===== src/rtl/scan_mux_if.sv =====
// scan_mux_if: request/result bundle for the scan_mux channel selector.
//
// Signals
//   d         packed channel data, channel k at [k*WIDTH +: WIDTH]
//   sel       channel index used in manual mode
//   in_valid  manual-mode request strobe
//   in_ready  request accepted this cycle when high
//   scan_en   level request for automatic scan mode
//   y         selected channel data
//   y_ch      index of the channel presented on y
//   out_valid y / y_ch hold a valid result
//   out_ready consumer accepts the result when high with out_valid
//
// Modports
//   master  the requester / consumer side (drives requests, takes results)
//   slave   the scan_mux side
interface scan_mux_if #(
    parameter int WIDTH = 4,
    parameter int NCH   = 64,
    parameter int SELW  = 6
);
    logic [NCH*WIDTH-1:0] d;
    logic [SELW-1:0]      sel;
    logic                 in_valid;
    logic                 in_ready;
    logic                 scan_en;
    logic [WIDTH-1:0]     y;
    logic [SELW-1:0]      y_ch;
    logic                 out_valid;
    logic                 out_ready;

    modport master (
        output d, sel, in_valid, scan_en, out_ready,
        input  in_ready, y, y_ch, out_valid
    );

    modport slave (
        input  d, sel, in_valid, scan_en, out_ready,
        output in_ready, y, y_ch, out_valid
    );
endinterface


===== src/rtl/scan_mux.sv =====
// scan_mux: two-stage pipelined NCH-to-1 channel selector with an optional
// automatic scan mode that walks every channel index in turn.
//
// Ports
//   clk    sole clock, rising edge
//   reset  synchronous, active-high; clears the pipeline and the mode state
//   bus    scan_mux_if.slave (d, sel, in_valid, in_ready, scan_en,
//          y, y_ch, out_valid, out_ready)
//
// Configuration
//   SCAN_MUX_SCAN_EN  when defined, the MANUAL/SCAN mode FSM and scan counter
//                     are built; when undefined scan_en is ignored and the
//                     block always issues sel/in_valid.
//
// Stage 1 captures the candidate from the lower half and from the upper half
// of the index space (split on the index MSB) together with index and valid;
// stage 2 picks between them with the captured MSB. Indices >= NCH match no
// channel and so produce zero data.
module scan_mux #(
    parameter int WIDTH = 4,
    parameter int NCH   = 64,
    parameter int SELW  = 6
) (
    input logic      clk,
    input logic      reset,
    scan_mux_if.slave bus
);

    localparam logic [SELW-1:0] MSB_MASK = SELW'(1) << (SELW - 1);
    localparam logic [SELW-1:0] LAST_CH  = SELW'(NCH - 1);

    logic            en;
    logic [SELW-1:0] issue_idx;
    logic            issue_vld;

    logic [SELW-1:0]  lo_idx;
    logic [SELW-1:0]  hi_idx;
    logic [WIDTH-1:0] lo_pick;
    logic [WIDTH-1:0] hi_pick;

    logic [WIDTH-1:0] s1_lo_q,  s1_lo_d;
    logic [WIDTH-1:0] s1_hi_q,  s1_hi_d;
    logic [SELW-1:0]  s1_idx_q, s1_idx_d;
    logic             s1_vld_q, s1_vld_d;
    logic [WIDTH-1:0] y_q,      y_d;
    logic [SELW-1:0]  y_ch_q,   y_ch_d;
    logic             out_valid_q, out_valid_d;

    // The whole pipeline advances together whenever the output slot is free
    // or being consumed.
    assign en           = bus.out_ready | ~out_valid_q;
    assign bus.in_ready = en;

`ifdef SCAN_MUX_SCAN_EN
    typedef enum logic {
        MANUAL = 1'b0,
        SCAN   = 1'b1
    } mode_t;

    mode_t           state_q, state_d;
    logic [SELW-1:0] cnt_q,   cnt_d;

    // In SCAN the counter supplies an always-valid request.
    always_comb begin
        issue_idx = bus.sel;
        issue_vld = bus.in_valid;
        if (state_q == SCAN) begin
            issue_idx = cnt_q;
            issue_vld = 1'b1;
        end
    end

    // The counter only moves when its request is actually accepted, so no
    // index is skipped while the output is stalled.
    always_comb begin
        state_d = state_q;
        cnt_d   = cnt_q;
        if (state_q == SCAN && en) begin
            cnt_d = (cnt_q == LAST_CH) ? '0 : cnt_q + 1'b1;
        end
        case (state_q)
            MANUAL: begin
                if (bus.scan_en) begin
                    state_d = SCAN;
                    cnt_d   = '0;
                end
            end
            SCAN: begin
                if (!bus.scan_en) begin
                    state_d = MANUAL;
                end
            end
            default: state_d = MANUAL;
        endcase
    end

    always_ff @(posedge clk) begin
        if (reset) begin
            state_q <= MANUAL;
            cnt_q   <= '0;
        end else begin
            state_q <= state_d;
            cnt_q   <= cnt_d;
        end
    end
`else
    logic unused_scan_en;

    assign unused_scan_en = bus.scan_en;
    assign issue_idx      = bus.sel;
    assign issue_vld      = bus.in_valid;
`endif

    // Candidate channel in each half; an index with no matching channel
    // leaves the pick at zero, which is how out-of-range requests read 0.
    always_comb begin
        lo_idx  = issue_idx & ~MSB_MASK;
        hi_idx  = issue_idx | MSB_MASK;
        lo_pick = '0;
        hi_pick = '0;
        for (int k = 0; k < NCH; k++) begin
            if (lo_idx == SELW'(k)) begin
                lo_pick = bus.d[k*WIDTH +: WIDTH];
            end
            if (hi_idx == SELW'(k)) begin
                hi_pick = bus.d[k*WIDTH +: WIDTH];
            end
        end
    end

    always_comb begin
        s1_lo_d     = s1_lo_q;
        s1_hi_d     = s1_hi_q;
        s1_idx_d    = s1_idx_q;
        s1_vld_d    = s1_vld_q;
        y_d         = y_q;
        y_ch_d      = y_ch_q;
        out_valid_d = out_valid_q;
        if (en) begin
            s1_lo_d     = lo_pick;
            s1_hi_d     = hi_pick;
            s1_idx_d    = issue_idx;
            s1_vld_d    = issue_vld;
            y_d         = s1_idx_q[SELW-1] ? s1_hi_q : s1_lo_q;
            y_ch_d      = s1_idx_q;
            out_valid_d = s1_vld_q;
        end
    end

    always_ff @(posedge clk) begin
        if (reset) begin
            s1_lo_q     <= '0;
            s1_hi_q     <= '0;
            s1_idx_q    <= '0;
            s1_vld_q    <= 1'b0;
            y_q         <= '0;
            y_ch_q      <= '0;
            out_valid_q <= 1'b0;
        end else begin
            s1_lo_q     <= s1_lo_d;
            s1_hi_q     <= s1_hi_d;
            s1_idx_q    <= s1_idx_d;
            s1_vld_q    <= s1_vld_d;
            y_q         <= y_d;
            y_ch_q      <= y_ch_d;
            out_valid_q <= out_valid_d;
        end
    end

    assign bus.y         = y_q;
    assign bus.y_ch      = y_ch_q;
    assign bus.out_valid = out_valid_q;

endmodule


===== src/flat_wrapper.sv =====
// flat-port wrapper written by rule: the top's interface ports become plain ports
module scan_mux_flat 
#(
    parameter int WIDTH = 4,
    parameter int NCH   = 64,
    parameter int SELW  = 6
)
  (clk, reset, bus_d, bus_sel, bus_in_valid, bus_scan_en, bus_out_ready, bus_in_ready, bus_y, bus_y_ch, bus_out_valid);
  scan_mux_if #(.WIDTH(WIDTH), .NCH(NCH), .SELW(SELW)) bus_i ();
  input logic clk;
  input logic reset;
  input wire logic [$bits(bus_i.d)-1:0] bus_d;
  input wire logic [$bits(bus_i.sel)-1:0] bus_sel;
  input wire logic [$bits(bus_i.in_valid)-1:0] bus_in_valid;
  input wire logic [$bits(bus_i.scan_en)-1:0] bus_scan_en;
  input wire logic [$bits(bus_i.out_ready)-1:0] bus_out_ready;
  output wire logic [$bits(bus_i.in_ready)-1:0] bus_in_ready;
  output wire logic [$bits(bus_i.y)-1:0] bus_y;
  output wire logic [$bits(bus_i.y_ch)-1:0] bus_y_ch;
  output wire logic [$bits(bus_i.out_valid)-1:0] bus_out_valid;
  assign bus_i.d = bus_d;
  assign bus_i.sel = bus_sel;
  assign bus_i.in_valid = bus_in_valid;
  assign bus_i.scan_en = bus_scan_en;
  assign bus_i.out_ready = bus_out_ready;
  assign bus_in_ready = bus_i.in_ready;
  assign bus_y = bus_i.y;
  assign bus_y_ch = bus_i.y_ch;
  assign bus_out_valid = bus_i.out_valid;
  scan_mux #(.WIDTH(WIDTH), .NCH(NCH), .SELW(SELW)) u_core (.clk(clk), .reset(reset), .bus(bus_i));
endmodule

===== config.mk =====
export PLATFORM = ihp-sg13g2
export DESIGN_NAME = scan_mux_flat
export DESIGN_NICKNAME = d
export VERILOG_FILES = /design/src/rtl/scan_mux_if.sv /design/src/rtl/scan_mux.sv /design/src/flat_wrapper.sv
export SDC_FILE = /design/constraint.sdc
export NUM_CORES = 1
export LEC_CHECK = 0
export ABC_CLOCK_PERIOD_IN_PS = 1720
export BUFFER_PORTS_ARGS = -buffer_cell sg13g2_buf_4
export CORE_AREA = 20 20 103 187
export CTS_BUF_LIST = sg13g2_buf_2 sg13g2_buf_4 sg13g2_buf_8
export DETAILED_ROUTE_END_ITERATION = 8
export DIE_AREA = 0 0 123 207
export GPL_TIMING_DRIVEN = 0
export PLACE_DENSITY_LB_ADDON = 0.08
export SLEW_MARGIN = 0
export SYNTH_ARGS = -nofsm -noshare
export SYNTH_HDL_FRONTEND = slang
export SYNTH_SLANG_ARGS = --single-unit

===== constraint.sdc =====
create_clock -name clk -period 1.72 [get_ports clk]
set_clock_uncertainty 0.2 [all_clocks]
set_input_delay 0.258 -clock clk [delete_from_list [all_inputs] [get_ports clk]]
set_output_delay 0.258 -clock clk [all_outputs]
set_load 0.02 [all_outputs]

# [Yosys cells after proc, flatten, opt, wreduce, memory -nomap -nowiden]
# Cells that the tools add are included.
# Widths: inputs -> output; s select.
[classes] n_eq_ne=31 mux=66 bitwise=2 n_reduce_logical=3
[op_table] op="$mux 4" n=66
[op_table] op="$eq 5x5->1 const B" n=16
[op_table] op="$eq 5x4->1 const B" n=8
[op_table] op="$eq 5x3->1 const B" n=4
[op_table] op="$logic_not 6->1" n=2
[op_table] op="$eq 5x2->1 const B" n=2
[op_table] op="$eq 5x1->1 const B" n=1
[op_table] op="$logic_not 5->1" n=1
[op_table] op="$not 1->1" n=1
[op_table] op="$or 1x1->1" n=1
[totals] reg_bits=26 input_bits=267 out_inout_bits=12 wordCells=109

# [Longest topological paths before layout]
# Gate-level depths: netlist (run 1).
[depth] depth_word=34 ltp_mapped=9 mapped_depth_nobuf=6

# [Worst setup path after synthesis (run 1)]
# OpenSTA, ideal clock, no wires.
[synth_timing] path_kind="input -> register" start="input bus_sel[3]" end="register u_core.s1_hi_q[2]" setup_time_ps=125 arrival_ps=1052 t_required_ps=1395 path_slack_ps=343 cell_stages=8 n_path_buf=3 cell_sequence="buf_16 buf_16 buf_16 mux2_1 a221oi_1 nand3_1 nor4_2 a21oi_1"
[synth_between] elab_chain_len=34 word_cells_on_any_way=66 classes_between="eq/ne: 31; mux: 33; reduce/logical: 2"
[synth_lines] element="start, declared" line_no="flat_wrapper.sv:13" rtl="input wire logic [$bits(bus_i.sel)-1:0] bus_sel;"
[synth_lines] element="$logic_not 6->1" line_no="scan_mux.sv:125" rtl="if (hi_idx == SELW'(k)) begin"
[synth_lines] element="$mux 4 (32 in series)" line_no="scan_mux.sv:125"
[synth_lines] element="$mux 4 (*)" line_no="scan_mux.sv:125"
[synth_lines] element="end signal, assigned" line_no="scan_mux.sv:161" rtl="s1_hi_q <= s1_hi_d;"
[synth_lines] element="end, declared" line_no="scan_mux.sv:42" rtl="logic [WIDTH-1:0] s1_hi_q, s1_hi_d;"
# Every way passes the cells marked *; elsewhere a longest branch is shown, timed or not.
# A chain may end at the register's enable or synchronous reset.

# [Worst setup path after layout (run 1)]
[layout_timing] start="input bus_sel[4]" end="register u_core.s1_hi_q[0]"
# The elaborated chain is that of the path after synthesis.

==> results of run 1 <==
-- sequential cells by signal, summed over array words and instances, names as in the netlist --
| name | count |
|---|---|
| u_core.bus.y_ch | 6 |
| u_core.s1_idx_q | 6 |
| u_core.bus.y | 4 |
| u_core.s1_hi_q | 4 |
| u_core.s1_lo_q | 4 |
| u_core.bus.out_valid | 1 |
| u_core.s1_vld_q | 1 |
-- cell type report --
| cell class | count | share of cell area (%) |
|---|---|---|
| repair buffers | 310 | 40.55 |
| plain buffers | 40 | 6.192 |
| multi-input cells | 387 | 37.86 |
| tie cells | 26 | 1.784 |
| inverters | 7 | 0.3602 |
| flip-flops and latches | 26 | 12.04 |
| clock buffers | 5 | 1.115 |
| clock inverters | 2 | 0.1029 |
-- power by group --
part / total [W] / switching, W / internal [W]
Sequential: 0.000892 / 0.0000160 / 0.000876
Combinational: 0.000758 / 0.000293 / 0.000465
Clock: 0.000371 / 0.000152 / 0.000218
-- how the worst max path moves through the flow --
stage / from / to / slack [ns]
finish: bus_sel[4] / u_core.s1_hi_q[0] / -0.004
global route: bus_sel[4] / u_core.s1_hi_q[0] / -0.03
CTS: bus_sel[3] / u_core.s1_hi_q[2] / 0.004
detailed placement: bus_sel[3] / u_core.s1_lo_q[0] / -0.41
global placement: bus_sel[1] / u_core.s1_lo_q[1] / 0.01
floorplan: bus_sel[3] / u_core.s1_hi_q[2] / 0.34
-- worst reg2reg max path, stage delays in order (launching register included) --
cell	delay [ns]
dfrbpq_1	0.19
nor2b_2	0.13
buf_8	0.11
buf_2	0.09
buf_1	0.19
buf_1	0.17
buf_1	0.18
nand2_1	0.09
a21oi_1	0.08
-- cells in the mapped netlist, drive strengths merged --
library cell | count | area, µm²
nor4 | 5 | 87.09
a21o | 1 | 12.70
or4 | 1 | 14.52
nand3 | 29 | 263.1
or3 | 1 | 12.70
buf | 40 | 626.0
or2 | 1 | 9.072
o21ai | 18 | 163.3
nand2b | 13 | 134.3
mux2 | 18 | 326.6
nor2 | 34 | 312.1
a221oi | 8 | 116.1
nand2 | 62 | 450.0
dfrbpq | 26 | 1274
nor2b | 15 | 150.6
tiehi | 1 | 7.258
nand3b | 5 | 63.50
inv | 7 | 38.10
and3 | 3 | 38.10
a21oi | 32 | 301.2
and2 | 10 | 90.72
a22oi | 91 | 987.2
nor3 | 24 | 261.3
and4 | 4 | 58.06
nand4 | 12 | 130.6
-- stage by stage --
step | utilization (%) | area (µm²) | cells | hold slack, ns
floorplan | - | 6113 | 486 | 0.07012
global placement | 74.97 | 10060 | 758 | 0.08223
detailed placement | 76.33 | 10240 | 783 | 0.08823
CTS | 77.83 | 10440 | 794 | 0.07174
global route | 78.83 | 10580 | 803 | 0.08596
finish | 78.83 | 10580 | 803 | 0.07778
-- layer usage --
metal | global-route usage, % | vias to the layer above | wire length (µm)
Metal2 | 44.15 | 2526 | 14660
Metal1 | - | 2419 | -
Metal5 | 0 | - | 2
Metal4 | 4.295 | 4 | 4504
Metal3 | 21.49 | 492 | 12080
-- repair_timing --
item                                    4_1_cts  5_1_grt
setup buffers                                 4        9
hold buffers                                  0        0
pin swaps                                     8       10
endpoints found under the setup margin        9        9
gates resized for setup                      14       11
-- logic make-up after synthesis --
kind of cell	after synthesis
buffers and inverters	47
AO/OA/AOI/OAI	150
AND/OR/NAND/NOR	219
multiplexers	18
other	1
flip-flops	26
==> qor.yml, run 1 <==
synthesis:
  ys_seq_area_share_pct: 21.49
  synth_comb_area_leader: "simple AND/OR/NAND/NOR gates"
  synth_xor_area_share_pct: 0
  synth.ff_latch_count: 26
  netlist_area_um2: 5931
  synth_compound_area_share_pct: 26.66
  synthMuxAreaShare_pct: 5.509
  synth-simple-area-share_pct: 35.02
  syn_inst: 461
  syn_avg_cell_area_um2: 12.87
  ys_types: 35
  ys_warn_count: 1
placement:
  port_buffers: 272
  gp_congestion: 0.6580
  place_ws_ns: -0.4131
  dpl.hpwl_um: 27180
timing:
  setup_violations: 1
  grt_setup_unrepaired: "yes"
  drv_fanout: 0
  hold_violations: 0
  slew_viol_final: 0
  fin_crit_sh_pct: 100.2
  fin_setup_tns_ns: -0.003700
  relSlewSlack_pct: 84.54
  fmax_mhz: 580.1
  finalCriticalPeriod_ns: 1.724
  finalWorstSetupSlack_ns: -0.003700
  tightest_slew_ns: 0.3877
hold_path:
  hold_class: "primary input to flop"
  min_path_cells: 2
  min-delay-start: "reset"
  holdPathEnd: "u_core.s1_idx_q[5]"
worst_setup_path:
  r2r_cells: 8
  cp_cell_sequence: "buf_8 > buf_8 > buf_4 > buf_2 > buf_1 > nor2_1 > a221oi_1 > o21ai_1 > nor3_1 > a21oi_2"
  crit_arrival_ns: 1.55
  cp_max_fo: 8
  max_stage_delay_ns: 0.24
  cp.required_ns: 1.55
  criticalPathCategory: "primary input to flop"
  critPathLaunchType: "primary input"
  crit_buf_inv: 5
  cp_slowest_cell: "buf_1"
  r2r-start: "u_core.bus.out_valid"
  endpoint_kind: "flop"
  cp_top_family: "buffers and inverters"
  rrSetupSlack_ns: 0.16
  cp_common_cell: "buf_8"
  reg2reg_to: "u_core.s1_idx_q[0]"
  path_depth: 10
layout:
  layout_commonest_cell: "buf_4"
  layout_common_cells: "buf_4 (285), a22oi_1 (91), nand2_1 (62), a21oi_1 (30), nand3_1 (29)"
  fill_cells: 623
  register_area_um2: 1274
  nets: 1070
  drive_gt1_share_pct: 45.58
  multi_input_area_um2: 4004
  area_growth_pct: 78.34
  num_antenna_cells: 0
floorplan:
  die-area_um2: 25460
  fp.coreArea_um2: 13420
  initial_core_util_pct: 44.20
  nWellTaps: 0
  die_h_um: 207
  die_w_um: 123
  rows: 43
  ios: 279
grt:
  grt_pass1_vias: 5193
  overflow: 0
  grt_pass1_wl_um: 43420
  grt_antenna_before_repair: 0
  grt_max_degree: 9
  grt_usage_pct: 16.52
drt:
  vias_per_cell: 6.776
  vias: 5441
  first_iter_violations: 747
  wl_um: 31240
  firstDrtPassIters: 4
  wl_per_cell_um: 38.91
  drcViolationCount: 0
  drtAntennaViolNets: 0
clock_network:
  clock-root-buffer: "buf_8"
  cts.htree.levels: 2
  cts.sinks: 26
  clk_latency_ns: 0.15
  cts_tree: "done"
  cts_inserted_buffers: 5
  cts.path.max_buffers: 2
  clk_pin_slew_ns: 0.03
power_and_ir_drop:
  p_per_area_nw_per_um2: 191.1
  ir_worst_vdd_v: 0.002856
  power_w: 0.002021
  leakage_nw: 282.5
job:
  drv_cap: 0
run_status:
  violations: "negative setup slack"
  status: "complete, but fails checks"
(Power assumes the default switching activity.)
==> run 2: changes to the inputs <==
Settings changed: CORE_AREA 20 20 103 187 to 20 20 114 209, DIE_AREA 0 0 123 207 to 0 0 134 229, HOLD_SLACK_MARGIN set to 0.02, SETUP_SLACK_MARGIN set to 0.2.
==> run 2 against run 1 <==
- the flow now finishes without violations
- routed wire length rose by 8.3%
- non-clock buffer count increased by 19
- maximum frequency increased by 12%
- clock power rose by 1%
- via count decreased by 0.55%
- clock-buffer cell count unchanged
- combinational power rose by 9.0%
- sequential share of layout area down 0.67 points
- cell count grew 2.4%
- first-iteration DRC count is 19% lower
==> qor.yml, run 2 (same netlist as run 1, synthesis figures left out) <==
grt:
  grt_usage_pct: 14.91  # -1.6 points
  grt_pass1_wl_um: 45860  # +5.6%
  grt_pass1_vias: 5201  # +0.15%
  overflow: 0  # unchanged
  grt_max_degree: 9  # unchanged
  grt_antenna_before_repair: 0  # unchanged
layout:
  area_growth_pct: 88.93
  num_antenna_cells: 0  # unchanged
  nets: 1089  # +1.8%
  layout_common_cells: "buf_4 (285), a22oi_1 (91), nand2_1 (60)"
  layout_commonest_cell: "buf_4"
  fin_util_pct: 64.64  # -14 points
  fin_area_um2: 11210  # +5.9%
  drive_gt1_share_pct: 47.93  # +2.4 points
floorplan:
  ios: 279  # unchanged
  die_w_um: 134  # +8.9%
  nWellTaps: 0  # unchanged
  fp.coreArea_um2: 17340  # +29%
  die-area_um2: 30690  # +21%
  rows: 49  # +14%
  initial_core_util_pct: 34.21  # -10 points
  die_h_um: 229  # +11%
clock_network:
  postCtsHoldBufs: 0  # unchanged
  clk_latency_ns: 0.15  # about the same
  clk_pin_slew_ns: 0.03  # about the same
  clock-root-buffer: "buf_8"
  cts_tree: "done"
  cts.sinks: 26  # unchanged
  cts.htree.levels: 2  # unchanged
  cts_inserted_buffers: 5  # unchanged
  cts.path.max_buffers: 2  # unchanged
timing:
  finalWorstSetupSlack_ns: 0.1816  # +0.1853 ns
  relSlewSlack_pct: 83.94  # -0.59 points
  setup_violations: 0  # -1
  grt_setup_unrepaired: "yes"
  tightest_slew_ns: 0.4026  # +0.01488 ns
  fin_crit_sh_pct: 89.44  # -11 points
  drv_fanout: 0  # unchanged
  hold_violations: 0  # unchanged
  whs_ns: 0.07789  # +0.0001172 ns
  slew_viol_final: 0  # unchanged
  finalCriticalPeriod_ns: 1.538  # -0.1853 ns
  fmax_mhz: 650.0  # +12%
worst_setup_path:
  cp_cell_sequence: "buf_8 > buf_8 > buf_2 > nand2b_2 > nor3_2 > buf_4 > a22oi_1 > nand3_1 > nor4_2 > a21oi_1"
  crit_buf_inv: 4  # -1
  cp-startpoint: "bus_sel[2]"
  cp_common_cell: "buf_8"
  cp_slowest_cell: "nor4_2"
  criticalPathCategory: "primary input to flop"
  r2r-start: "u_core.bus.out_valid"
  endpoint_kind: "flop"
  critPathLaunchType: "primary input"
  crit_arrival_ns: 1.36  # -0.19 ns
  cp_max_fo: 8  # unchanged
  cp_top_family: "simple AND/OR/NAND/NOR gates"
  cp.required_ns: 1.54  # about the same
  max_stage_delay_ns: 0.19  # -0.05 ns
drt:
  wl_um: 33830  # +8.3%
  vias: 5411  # -0.55%
  wl_metal3_um: 14140  # +17%
  dr_wl_metal4_um: 3690  # -18%
  wl_per_cell_um: 41.16  # +5.8%
  vias_per_cell: 6.583  # -2.9%
  drtAntennaViolNets: 0  # unchanged
  metal2_length_um: 15990  # +9.1%
  first_iter_violations: 604  # -19%
  drcViolationCount: 0  # unchanged
  firstDrtPassIters: 5  # +1
run_status:
  status: "completed"
power_and_ir_drop:
  p_per_area_nw_per_um2: 187.0  # -2.1%
  leakage_nw: 489.5  # +73%
  ir_worst_vdd_v: 0.003142  # +10%
  power_w: 0.002095  # +3.7%
placement:
  placed_cell_area_um2: 10240  # unchanged
  place_ws_ns: -0.5073  # -0.09417 ns
  gp_congestion: 0.6533  # -0.71%
  dpl.hpwl_um: 29150  # +7.3%
  port_buffers: 272  # unchanged
job:
  drv_cap: 0  # unchanged
hold_path:
  min-delay-start: "reset"
  hold_class: "primary input to flop"
## run 2: cell types whose count changed in the layout (fill, tap and decap cells not counted), moves of 2 or more
cell,delta
nand2_1,-2
nor3_1,-2
nor4_2,+2
nand2_2,+2
buf_16,+7
buf_8,+10
nor4_1,-2
nor3_2,+2
## run 2: power breakdown
group / switching [W] / internal, W
combinational: 0.000311 / 0.000515
sequential: 0.0000175 / 0.000876
clock: 0.000157 / 0.000218
total: 0.000485 / 0.00161
## run 2: area by class of cell
| cell class | instances | area (µm²) |
|---|---|---|
| fillers | 964 | 6131 |
| tie cells | 26 | 188.7 |
| inverters | 7 | 39.92 |
| plain buffers | 40 | 709.4 |
| clock inverters | 2 | 10.89 |
| repair buffers | 329 | 4805 |
| flip-flops and latches | 26 | 1274 |
| clock buffers | 5 | 117.9 |
| multi-input cells | 387 | 4061 |
## run 2: final timing paths
check | to | slack (ns) | cells past startpoint
hold / removal | u_core.s1_idx_q[5] | 0.08 | 2
setup / recovery | u_core.s1_hi_q[2] | 0.18 | 10
setup reg to reg | u_core.s1_idx_q[2] | 0.29 | 8
hold reg to reg | u_core.bus.y_ch[1] | 0.10 | 2
## run 2: per-stage QoR
step | cells | TNS [ns]
floorplan | 486 | 0
global placement | 758 | -0.05818
detailed placement | 783 | -3.238
CTS | 806 | 0
global route | 822 | 0
finish | 822 | 0
## run 2: timing repair
item	4_1_cts	5_1_grt
setup buffers	16	16
resized for setup	62	25
pin swaps	26	35
setup endpoints to repair	23	17
## run 2: routing by layer
metal	track usage (%)	share of wire (%)	up-vias
Metal5	0	0.035	-
Metal4	2.839	11	8
Metal3	21.12	42	363
Metal2	38.23	47	2594
Metal1	-	-	2446
